### src/rtl/reg_share_pkg.sv
// Shared types and constants for the holding-register share arbiter.
package reg_share_pkg;

    typedef enum logic [1:0] {
        ST_IDLE,
        ST_LOAD,
        ST_GAP
    } arb_state_t;

    localparam int DATA_W_DEF = 8;
    localparam int N_MAX      = 8;

    // Width of the gap counter; holds GAP_CYCLES-1 for GAP_CYCLES up to 15.
    localparam int GAP_W = 4;

endpackage

### src/rtl/reg_share_arbiter_rr_pick.sv
// Circular priority encoder: first set bit of req at or above ptr, wrapping.
module rr_pick #(
    parameter int N = 4
) (
    input  logic [N-1:0]         req,
    input  logic [$clog2(N)-1:0] ptr,
    output logic                 found,
    output logic [$clog2(N)-1:0] idx
);

    localparam int IW = $clog2(N);

    int j;

    // Walk offsets from the far end down so the nearest offset to ptr wins.
    always_comb begin
        found = 1'b0;
        idx   = '0;
        j     = 0;
        for (int k = N - 1; k >= 0; k--) begin
            j = int'(ptr) + k;
            if (j >= N) begin
                j = j - N;
            end
            if (req[j]) begin
                found = 1'b1;
                idx   = IW'(j);
            end
        end
    end

endmodule

### src/rtl/reg_share_arbiter.sv
// Round-robin arbiter sharing one holding register among N requesters;
// issues a single-cycle load plus ack to the winner, then a fixed idle gap.
module reg_share_arbiter
    import reg_share_pkg::*;
#(
    parameter int N          = 4,
    parameter int DATA_W     = DATA_W_DEF,
    parameter int GAP_CYCLES = 1
) (
    input  logic                   clk,
    input  logic                   reset,
    input  logic [N-1:0]           req,
    input  logic [N*DATA_W-1:0]    req_data,
    output logic                   reg_load,
    output logic [DATA_W-1:0]      reg_data,
    output logic [N-1:0]           ack,
    output logic [$clog2(N)-1:0]   owner,
    output logic                   busy
);

    localparam int IW = $clog2(N);
    localparam logic [GAP_W-1:0] GAP_INIT =
        (GAP_CYCLES > 0) ? GAP_W'(GAP_CYCLES - 1) : '0;

    arb_state_t        state;
    logic [IW-1:0]     rr_ptr;
    logic [GAP_W-1:0]  gap_cnt;

    logic              pick_found;
    logic [IW-1:0]     pick_idx;
    logic [IW-1:0]     ptr_next;

    rr_pick #(
        .N(N)
    ) u_pick (
        .req   (req),
        .ptr   (rr_ptr),
        .found (pick_found),
        .idx   (pick_idx)
    );

    assign ptr_next = (int'(pick_idx) == N - 1) ? '0 : pick_idx + 1'b1;

    always_ff @(posedge clk) begin
        if (reset) begin
            state    <= ST_IDLE;
            reg_load <= 1'b0;
            reg_data <= '0;
            ack      <= '0;
            owner    <= '0;
            busy     <= 1'b0;
            rr_ptr   <= '0;
            gap_cnt  <= '0;
        end else begin
            case (state)
                ST_IDLE: begin
                    reg_load <= 1'b0;
                    ack      <= '0;
                    if (pick_found) begin
                        reg_data <= req_data[int'(pick_idx)*DATA_W +: DATA_W];
                        ack      <= N'(1) << pick_idx;
                        reg_load <= 1'b1;
                        owner    <= pick_idx;
                        rr_ptr   <= ptr_next;
                        busy     <= 1'b1;
                        state    <= ST_LOAD;
                    end
                end
                ST_LOAD: begin
                    reg_load <= 1'b0;
                    ack      <= '0;
                    if (GAP_CYCLES > 0) begin
                        gap_cnt <= GAP_INIT;
                        state   <= ST_GAP;
                    end else begin
                        busy  <= 1'b0;
                        state <= ST_IDLE;
                    end
                end
                ST_GAP: begin
                    // Counter sits at 0 during the last gap cycle.
                    if (gap_cnt == '0) begin
                        busy  <= 1'b0;
                        state <= ST_IDLE;
                    end else begin
                        gap_cnt <= gap_cnt - 1'b1;
                    end
                end
                default: begin
                    reg_load <= 1'b0;
                    ack      <= '0;
                    busy     <= 1'b0;
                    state    <= ST_IDLE;
                end
            endcase
        end
    end

endmodule

### config.mk
export PLATFORM = ihp-sg13g2
export DESIGN_NAME = reg_share_arbiter
export DESIGN_NICKNAME = d
export VERILOG_FILES = /design/src/rtl/reg_share_pkg.sv /design/src/rtl/reg_share_arbiter_rr_pick.sv /design/src/rtl/reg_share_arbiter.sv
export SDC_FILE = /design/constraint.sdc
export NUM_CORES = 1
export LEC_CHECK = 0
export ABC_AREA = 1
export ABC_CLOCK_PERIOD_IN_PS = 1300
export BUFFER_PORTS_ARGS = -buffer_cell sg13g2_buf_4
export CAP_MARGIN = 20
export CORE_MARGIN = 20
export CORE_UTILIZATION = 47
export DETAILED_ROUTE_END_ITERATION = 10
export HOLD_SLACK_MARGIN = 0.05
export PLACE_DENSITY_LB_ADDON = 0.15
export SLEW_MARGIN = 30
export SYNTH_ARGS = -nofsm -noshare
export SYNTH_HDL_FRONTEND = slang
export SYNTH_SLANG_ARGS = --single-unit
### constraint.sdc
create_clock -name clk -period 1.3 [get_ports clk]
set_clock_uncertainty 0.1 [all_clocks]
set_input_delay 0.13 -clock clk [delete_from_list [all_inputs] [get_ports clk]]
set_output_delay 0.13 -clock clk [all_outputs]
set_load 0.02 [all_outputs]
-- After elaboration in Yosys (flattened, before gate mapping)
Index checks and enable logic that the tools add are counted.
- bits of input ports: 38
- word-level logic and storage cells: 78
- register bits: 24
- output and inout port bits: 16
- $lt $le $gt $ge: 8
- reductions and logical operators: 7
- multiplexer cells: 37
- eq/ne operators: 6
- $add $sub $neg: 9
- shift operators: 2
- bitwise gates (word level): 1
- operators with widths (kind ; count):
    less-than comparator 32 x 4 -> 1 bit, second input constant ; 4
    2-to-1 mux 32 bit ; 4
    >= comparator 32 x 4 -> 1 bit, second input constant ; 3
    subtractor 32 x 4 -> 32 bit, second input constant ; 3
    indexed part select 32 x 6 -> 8 bit ; 1
    one-hot mux 4 bit (2 select lines) ; 2
    2-to-1 mux 1 bit ; 15
    2-to-1 mux 2 bit ; 7
    binary-select mux 1 bit (select 2 bit) ; 4
    2-to-1 mux 4 bit ; 2
    adder 2 x 2 -> 3 bit, second input constant ; 2
    inequality test 2 bit, second input constant ; 3
    one-hot mux 2 bit (3 select lines) ; 1
    AND reduction 2 bit ; 3
    equality test 2 x 1 -> 1 bit, second input constant ; 2
    logical NOT 4 bit ; 1
    left shift 1 x 2 -> 4 bit, first input constant ; 1
    subtractor 2 x 3 -> 4 bit, second input constant ; 1
    subtractor 4 x 1 -> 4 bit, second input constant ; 1
    adder 2 x 1 -> 3 bit, second input constant ; 1
    >= comparator 2 x 3 -> 1 bit, second input constant ; 1
    one-hot mux 1 bit (3 select lines) ; 1
    AND reduction 3 bit ; 1
    adder 2 x 1 -> 2 bit, second input constant ; 1
    other kinds (5) ; 5

-- Longest topological paths before layout
Gate-level depths: netlist of run 1.
- word-level depth: 13
- gate-level depth with buffers: 13
- mapped depth without buffers: 13

-- Modules after synthesis
From an unflattened synthesis of run 1, not the netlist that was laid out.
- cells, all modules: 193
- area total of the unflattened synthesis: 2697.9 um^2
- by module, submodules not included (module ; times used ; cells an instance ; area each (um^2)):
    reg_share_arbiter ; 1 ; 155 ; 2297.0
    rr_pick ; 1 ; 38 ; 401.0

-- Worst setup path before layout of run 1
OpenSTA, ideal clock, no wires.
- kind: flip-flop to flip-flop
- start point: register rr_ptr[0]
- end point: register reg_data[0]
- path slack: -0.084 ns
- clock period less this slack: 1.384 ns
- arrival time: 1.165 ns
- data required time: 1.082 ns
- path buffers: 1
- stages on the path, launching flop included: 12
- cells stage by stage: dfrbpq_1 -> buf_16 -> xor2_1 -> nand2_2 -> nand3_1 -> nand3_1 -> nand2_2 -> nor2_2 -> nand2_1 -> nand3_1 -> nor2b_2 -> nor2b_2
- cells in the longest elaborated chain, start to end: 11
- elaborated cells on any way between the ends: 37
- those cells by class: 7 x add/sub; 4 x order compare; 1 x shift; 24 x mux; 1 x reduce/logical
- ends and longest elaborated chain (item ; RTL line ; source):
    from (decl) ; reg_share_arbiter.sv:26 ; logic [IW-1:0] rr_ptr;
    from (signal assigned) ; reg_share_arbiter.sv:64 ; rr_ptr <= ptr_next;
    adder 2 x 2 -> 3 bit ; reg_share_arbiter_rr_pick.sv:21 ; j = int'(ptr) + k;
    subtractor 32 x 4 -> 32 bit / >= comparator 32 x 4 -> 1 bit (equally long branches) ; reg_share_arbiter_rr_pick.sv:23, reg_share_arbiter_rr_pick.sv:22 ;
    2-to-1 mux 32 bit ; reg_share_arbiter_rr_pick.sv:22 ; if (j >= N) begin
    binary-select mux 1 bit (select 2 bit) ; reg_share_arbiter_rr_pick.sv:25 ; if (req[j]) begin
    2-to-1 mux 1 bit (implied by the code) (2 in a row) ; reg_share_arbiter_rr_pick.sv:25 ;
    2-to-1 mux 2 bit / 2-to-1 mux 1 bit (equally long branches) (4 in a row) ; reg_share_arbiter_rr_pick.sv:25 ;
    indexed part select 32 x 6 -> 8 bit / AND reduction 2 bit (equally long branches) ; -- ;
    to (signal assigned) ; reg_share_arbiter.sv:60 ; reg_data <= req_data[int'(pick_idx)*DATA_W +: DATA_W];
    to (decl) ; reg_share_arbiter.sv:15 ; output logic [DATA_W-1:0] reg_data,
Several ways; a longest one is shown, not always the timed one. The select of a mux whose other input is x is not followed.
A chain may end at the register's enable or synchronous reset.

-- Final worst setup path of run 1
- start point: register rr_ptr[0]
- end point: register reg_data[5]
The elaborated chain is that of the path after synthesis.

==> impl_summary.txt, run 1 <==
----------------------------------------------------
[Placed design]
  # placed instances ... about 320
  Routability congestion estimate ... around 0.54
  Number of buffers inserted by port buffering ... 53
  Half-perimeter wire length of the detailed placement result ... about 5400 um

[Final layout]
  Utilization after layout ... 77.8%
  Synth-to-Final Area Change ... 52.6%
  Count of placed standard cells in the final layout, fillers left out ... roughly 340
  Fraction of layout instances using a drive strength above 1 ... between 30% and 40%
  Post-layout net count ... between 300 and 400
  Final antenna diode count ... 0

[Synth]
  Register bit total from synthesis ... 24
  Most repeated cell in the gate-level netlist after synthesis ... sg13g2_nand2_1
  Synthesis warning total ... 1
  Most common flop cell mapped by yosys ... sg13g2_dfrbpq_1
  Fraction of synthesized cell area taken by the top area cell type ... 41.5%
  Number of distinct library cells after synthesis ... 26
  Most instantiated cells after synthesis ... 30 x sg13g2_nand2_1, 26 x sg13g2_nand3_1, 24 x sg13g2_a21oi_1, 24 x sg13g2_dfrbpq_1, 22 x sg13g2_inv_1
  Synth Cell Area ... about 2800 um2
  Post-Syn Instances ... between 200 and 250
  Area contributors post-synth ... sg13g2_dfrbpq_1 42%, sg13g2_nand3_1 8.3%, sg13g2_nand2_1 7.7%
  Sequential area share after synthesis ... between 40% and 50%
  Largest area contributor in the netlist ... sg13g2_dfrbpq_1
  Post-Synthesis Mean Instance Area ... 13.4 um2

[STA]
  Fmax ... roughly 700 MHz
  Number of max-fanout violations in the final report ... 0
  Relative slew margins ... between 90% and 100%
  Setup repair after global routing missed its margin ... yes
  Worst-margin pin slew ... 187 ps
  Number of endpoints failing setup at the final stage ... 14
  Fin Hold WS ... between 100 and 150 ps
  Min Tclk post-route ... between 1000 and 1500 ps
  Post-route clock period utilization ... 111%
  Endpoints failing hold ... 0
  Worst path setup slack after routing ... -137 ps
  Number of pins with negative max-slew slack in the final report ... 0

[Clock network]
  Clk sinks ... 24
  Number of levels in the clock H-tree ... 2
  Clock transition at the register clock pins on the worst setup and hold paths after CTS ... 50 ps
  Clock root buffer ... sg13g2_buf_4
  Buffer levels on the longest clock path ... 2
  CTS tree ... done
  Number of buffers inserted during clock tree synthesis ... 5
  Clock Latency Late Sink ... between 150 and 200 ps

[Hold path]
  Class of the tightest hold or removal check ... primary input to flop

[Routing]
  Final routed wirelength across all metal layers ... between 6000 and 7000 um
  Average via count per standard cell ... roughly 5.0
  DR pass1 iterations ... 4
  DR WL/cell ... a little under 20 um
  Vias post-DR ... 1,675
  Post-route antenna net violation count ... 0
  Drc violations ... 0
  Initial DRC Count ... 90

[Power]
  Psw ... around 1.3 mW
  Reg power frac ... between 30 and 40%
  Portion of total power attributed to the clock network ... about 8.6%
  Max rail drop VDD ... approximately 28,000 uV
  Pint ... about 2.6 mW
  Switching Fraction ... 33.5%
  Relative contribution of combinational cells to total power ... 55.0%
  Leakage Power ... roughly 110 nW
  Power density over the cells ... 894 nW/um2

[Global routing]
  Vias in the first global route ... roughly 1,800
  Antenna violations before repair ... 0
  Overflow after GRT ... 0
  GRT Overall Usage ... 7.03%
  Largest net degree at the start of global routing ... 9
  Wire length of the first global-routing pass ... 11,000 um

[Floorplanning]
  Die boundary width ... 118 um
  Starting density of the core ... 51.0%
  Tap Cells ... 0
  Number of core rows ... 19
  Placeable core area ... between 5000 and 6000 um2
  Number of placed I/O pins ... between 50 and 60
  Total die area ... about 14,000 um2
  Die Y-Extent ... 118 um

[Status]
  Violated checks ... negative setup slack
  Run status ... finished with violations

[Setup path]
  Maximum fanout along the worst path ... 8
  CP Data Arrival Time ... about 1400 ps
  Kind of critical path ... flop to flop
  Data required time of the worst path ... between 1000 and 1500 ps
  Crit-path max cell delay ... roughly 230 ps
  Critical Path, Cell by Cell ... buf_1 > xor2_1 > nand2_2 > nand2_2 > nand2_2 > nand3_1 > nand2_2 > buf_8 > buf_8 > nand3_1 > nand3_1 > nor2b_1 > nor2b_1
  Category of the worst setup path capture point ... flop
  Critical-path top delay cell ... sg13g2_dfrbpq_2
  Most repeated library cell on the critical path ... sg13g2_nand2_2
  Number of buffer and inverter instances along the worst setup path ... 3
  Largest delay share family, worst path ... simple AND/OR/NAND/NOR gates
  Critical path startpoint category ... flop

[Flow run]
  Number of max-cap violations ... 0

----------------------------------------------------
-- layout by cell type (no fill, tap or decap), types with 3 or more instances in the layout --
| cell type | n |
|---|---|
| sg13g2_a21oi_1 | 21 |
| sg13g2_a21oi_2 | 4 |
| sg13g2_buf_1 | 33 |
| sg13g2_buf_2 | 7 |
| sg13g2_buf_4 | 60 |
| sg13g2_buf_8 | 8 |
| sg13g2_dfrbpq_1 | 23 |
| sg13g2_inv_1 | 21 |
| sg13g2_inv_2 | 3 |
| sg13g2_nand2_1 | 23 |
| sg13g2_nand2_2 | 18 |
| sg13g2_nand3_1 | 26 |
| sg13g2_nand4_1 | 5 |
| sg13g2_nor2_1 | 17 |
| sg13g2_nor2_2 | 5 |
| sg13g2_nor2b_1 | 18 |
| sg13g2_nor2b_2 | 6 |
| sg13g2_o21ai_1 | 4 |
| sg13g2_tiehi | 24 |
-- stage by stage --
step                      total power [mW]  TNS [ps]  setup WS, ps  area [um2]
after CTS                             3.76      -878         -98.2        4250
final                                 3.86     -1180          -137        4320
after global routing                  4.12     -2970          -254        4320
after detailed placement              3.26      -989         -99.9        4010
after global placement                3.22      -608         -78.2        4010
after floorplan                       2.51      -244         -47.2        3000
-- registers in the layout, summed over array words and instances, names as in the netlist --
signal,cells
ack,4
busy,1
state,2
gap_cnt,4
rr_ptr,2
owner,2
reg_data,8
reg_load,1
-- worst min-delay path: stages --
cell and delay, ps:
sg13g2_buf_4 60, sg13g2_a21oi_2 60, sg13g2_nor2b_2 100, sg13g2_nor2b_2 30
-- routing by layer --
metal | track usage, % | wire length [um] | part of all wire (%)
Metal4 | 0 | 176 | 2.6
Metal2 | 18.6 | 3660 | 55
Metal3 | 10.5 | 2810 | 42
Metal5 | 0 | 0 | 0
-- repair_timing --
action,CTS,global route
gates resized for setup,13,6
setup buffers,9,4
endpoints found under the setup margin,14,19
hold buffers,1,0
pin swaps,11,6
hold endpoints to repair,3,0
-- area by class of cell --
cell class | count | area (um2)
tie cells | 24 | 174
flip-flops and latches | 24 | 1180
fillers | 274 | 1230
repair buffers | 101 | 1280
clock buffers | 8 | 94.3
multi-input cells | 155 | 1450
inverters | 24 | 136
-- power groups by stage --
stage	Clock (mW)	Sequential (mW)	Combinational [mW]
after floorplan	0	1.50	1.01
after global placement	0	1.42	1.80
after detailed placement	0	1.42	1.84
after CTS	0.345	1.41	2.00
after global routing	0.370	1.42	2.32
final	0.333	1.40	2.12
-- path summary, 6_finish.rpt --
| kind | startpoint | end | slack, ps | cells after the start |
|---|---|---|---|---|
| worst max-delay path | rr_ptr[0]$_SDFFE_PP0P_ | reg_data[5]$_SDFFE_PP0P_ | -140 | 13 |
| worst min-delay path | req_data[20] | reg_data[4]$_SDFFE_PP0P_ | 120 | 4 |
| worst max register to register | rr_ptr[0]$_SDFFE_PP0P_ | reg_data[5]$_SDFFE_PP0P_ | -140 | 13 |
| worst min register to register | gap_cnt[3]$_SDFFE_PP0P_ | gap_cnt[3]$_SDFFE_PP0P_ | 190 | 2 |
-- kinds of logic (layout without fill, tap and decap cells) --
kind of cell | count (synthesis) | in the layout | synth area share [%]
flops | 24 | 24 | 41.5
simple gates | 121 | 121 | 37.6
xor+xnor | 2 | 2 | 1.03
other cells | 1 | 24 | 0.256
buf+inv | 32 | 133 | 8.78
compound gates | 32 | 32 | 10.8
Power figures use the tool's default switching activity.
==> run 2, diff against run 1 <==
- CORE_ASPECT_RATIO: default -> 1.1
==> impl_summary.txt, run 2 (synthesis results as in run 1) <==
----------------------------------------------------
[Placed design]
  Half-perimeter wire length of the detailed placement result ... 5580 um (+3.3%)
  Number of buffers inserted by port buffering ... 53 (unchanged)
  Setup slack after placement ... -87.7 ps (+12.2 ps)
  Routability congestion estimate ... 0.532 (-1.1%)
  # placed instances ... 313 (-0.95%)

[Clock network]
  Clk sinks ... 24 (unchanged)
  Number of buffers inserted during clock tree synthesis ... 5 (unchanged)
  Number of levels in the clock H-tree ... 2 (unchanged)
  CTS tree ... done
  Clock Latency Late Sink ... 200 ps (about the same)
  Clock root buffer ... sg13g2_buf_4
  Clock transition at the register clock pins on the worst setup and hold paths after CTS ... 60 ps (about the same)
  Buffer levels on the longest clock path ... 2 (unchanged)

[Routing]
  Final routed wirelength across all metal layers ... 6850 um (+3.1%)
  Initial DRC Count ... 97 (+7.8%)
  DR WL/cell ... 20.7 um (+4.6%)
  Average via count per standard cell ... 4.96 (-0.49%)
  Post-route antenna net violation count ... 0 (unchanged)
  Vias post-DR ... 1,642 (-2.0%)
  Drc violations ... 0 (unchanged)
  DR pass1 iterations ... 4 (unchanged)

[Final layout]
  Most frequent cells in the layout ... 62 x sg13g2_buf_4, 29 x sg13g2_buf_1, 26 x sg13g2_nand3_1
  Multi-input logic area ... 1460 um2 (+0.25%)
  Utilization after layout ... 77.9% (+0.14 points)
  Max reg flops ... 8 (unchanged)
  Synth-to-Final Area Change ... 52.9%
  Final antenna diode count ... 0 (unchanged)
  Fill cell instance count of the final layout ... 265 (-3.3%)
  Area occupied by registers ... 1180 um2 (+0.15%)
  Most common cell after layout, fill and taps aside ... sg13g2_buf_4
  Count of placed standard cells in the final layout, fillers left out ... 331 (-1.5%)
  Largest registers ... reg_data (8), ack (4), gap_cnt (4)
  Fraction of layout instances using a drive strength above 1 ... 33.5% (+0.20 points)
  Post-layout net count ... 368 (-1.3%)
  Register with the highest flop count ... reg_data

[STA]
  Relative slew margins ... 91.3% (-1.2 points)
  Number of endpoints failing setup at the final stage ... 11 (-3)
  Number of pins with negative max-slew slack in the final report ... 0 (unchanged)
  Worst-margin pin slew ... 218 ps (+31.1 ps)
  Fin Hold WS ... 112 ps (-4.81 ps)
  Number of max-fanout violations in the final report ... 0 (unchanged)
  Post-route clock period utilization ... 109% (-1.2 points)
  Endpoints failing hold ... 0 (unchanged)
  Setup repair after global routing missed its margin ... yes
  Fmax ... 703 MHz (+1.1%)
  Min Tclk post-route ... 1420 ps (-15.1 ps)
  Worst path setup slack after routing ... -122 ps (+15.1 ps)

[Floorplanning]
  Number of placed I/O pins ... 54 (unchanged)
  Total die area ... 13,800 um2 (about the same)
  Die Y-Extent ... 121 um (+3.2%)
  Starting density of the core ... 51.0% (about the same)
  Number of core rows ... 20 (+1)
  Die boundary width ... 114 um (-3.1%)
  Placeable core area ... 5550 um2 (about the same)
  Tap Cells ... 0 (unchanged)

[Global routing]
  Overflow after GRT ... 0 (unchanged)
  GRT Overall Usage ... 7.13% (+0.096 points)
  Wire length of the first global-routing pass ... 10,600 um (-3.6%)
  Vias in the first global route ... 1,713 (-3.3%)
  Largest net degree at the start of global routing ... 9 (unchanged)
  Antenna violations before repair ... 0 (unchanged)

[Setup path]
  Kind of critical path ... flop to flop
  CP Data Arrival Time ... 1400 ps (-20 ps)
  Critical path startpoint category ... flop
  Category of the worst setup path capture point ... flop
  Worst reg2reg path depth ... 12 (-1)
  Maximum fanout along the worst path ... 6 (-2)
  FF-to-FF Start ... rr_ptr[0]$_SDFFE_PP0P_
  Setup slack of the most critical reg-to-reg path ... -120 ps (+20 ps)
  Worst flop-to-flop path endpoint ... ack[0]$_SDFFE_PP0N_
  Data required time of the worst path ... 1280 ps (about the same)

[Status]
  Run status ... finished with violations
  Violated checks ... negative setup slack

[Power]
  Max rail drop VDD ... 8120 uV (-71%)
  Leakage Power ... 109 nW (about the same)
  Total Power Consumption ... 3.95 mW (+2.3%)
  Power density over the cells ... 912 nW/um2 (+2.0%)

[Flow run]
  Number of max-cap violations ... 0 (unchanged)

[Hold path]
  Worst Min Path Start ... req_data[5]
  Worst Hold Path EP ... reg_data[5]$_SDFFE_PP0P_
  Class of the tightest hold or removal check ... primary input to flop
  Number of cells on the worst hold path ... 4 (unchanged)

----------------------------------------------------
run 2: cell count changes in the layout (fill, tap and decap cells not counted), moves of 2 or more:
cell            delta
sg13g2_buf_1       -4
sg13g2_inv_2       -2
sg13g2_buf_8       +2
sg13g2_a21oi_2     +2
sg13g2_a21oi_1     -2
sg13g2_buf_4       +2
sg13g2_buf_2       -5
run 2: per-layer routing:
metal | routed length, um | global-route usage (%) | vias up
Metal4 | 104 | 0 | 0
Metal3 | 2750 | 10.2 | 17
Metal5 | 0 | 0 | -
Metal2 | 3990 | 19.5 | 705
Metal1 | - | - | 920
run 2: worst max path at each step:
stage	startpoint	endpoint	slack [ps]	cells past startpoint
2_1_floorplan	rr_ptr[0]$_SDFFE_PP0P_	reg_data[4]$_SDFFE_PP0P_	-50	11
3_3_place_gp	rr_ptr[0]$_SDFFE_PP0P_	reg_data[3]$_SDFFE_PP0P_	-50	13
3_5_place_dp	rr_ptr[0]$_SDFFE_PP0P_	reg_data[5]$_SDFFE_PP0P_	-90	12
4_1_cts	rr_ptr[0]$_SDFFE_PP0P_	reg_data[5]$_SDFFE_PP0P_	-90	12
5_1_grt	rr_ptr[0]$_SDFFE_PP0P_	ack[0]$_SDFFE_PP0N_	-250	13
6_report	rr_ptr[0]$_SDFFE_PP0P_	ack[0]$_SDFFE_PP0N_	-120	12
run 2: layout make-up:
cell class,count,share of cell area [%]
flip-flops and latches,24,27.3
repair buffers,96,29.7
clock buffers,8,2.18
inverters,24,3.19
multi-input cells,155,33.6
tie cells,24,4.03
run 2: what timing repair did:
action | 4_1_cts | 5_1_grt
pin swaps | 1 | 8
setup endpoints to repair | 16 | 18
gates resized for setup | 6 | 17
hold endpoints to repair | 4 | 0
setup buffers | 4 | 9
hold buffers | 1 | 0
run 2: where the power goes:
group	internal, mW	switching, mW
clock network	0.168	0.174
logic	1.15	1.04
registers	1.31	0.105
total	2.63	1.32
run 2: critical path, stage by stage (launching register included):
cell             delay (ps)
sg13g2_dfrbpq_2         230
sg13g2_buf_1             90
sg13g2_xor2_1           110
sg13g2_nand2_2           70
sg13g2_nand2_2           40
sg13g2_nand2_1           40
sg13g2_nand3_1           60
sg13g2_nand2_2          100
sg13g2_buf_8            110
sg13g2_nor2_2           120
sg13g2_buf_1            100
sg13g2_a22oi_1           50
sg13g2_nor2_1            80
run 2: per-stage QoR:
stage / area [um2] / TNS, ps
3_5_place_dp: 4010 / -753
5_1_grt: 4330 / -2560
2_1_floorplan: 3000 / -244
6_report: 4330 / -830
3_3_place_gp: 4010 / -252
4_1_cts: 4180 / -683
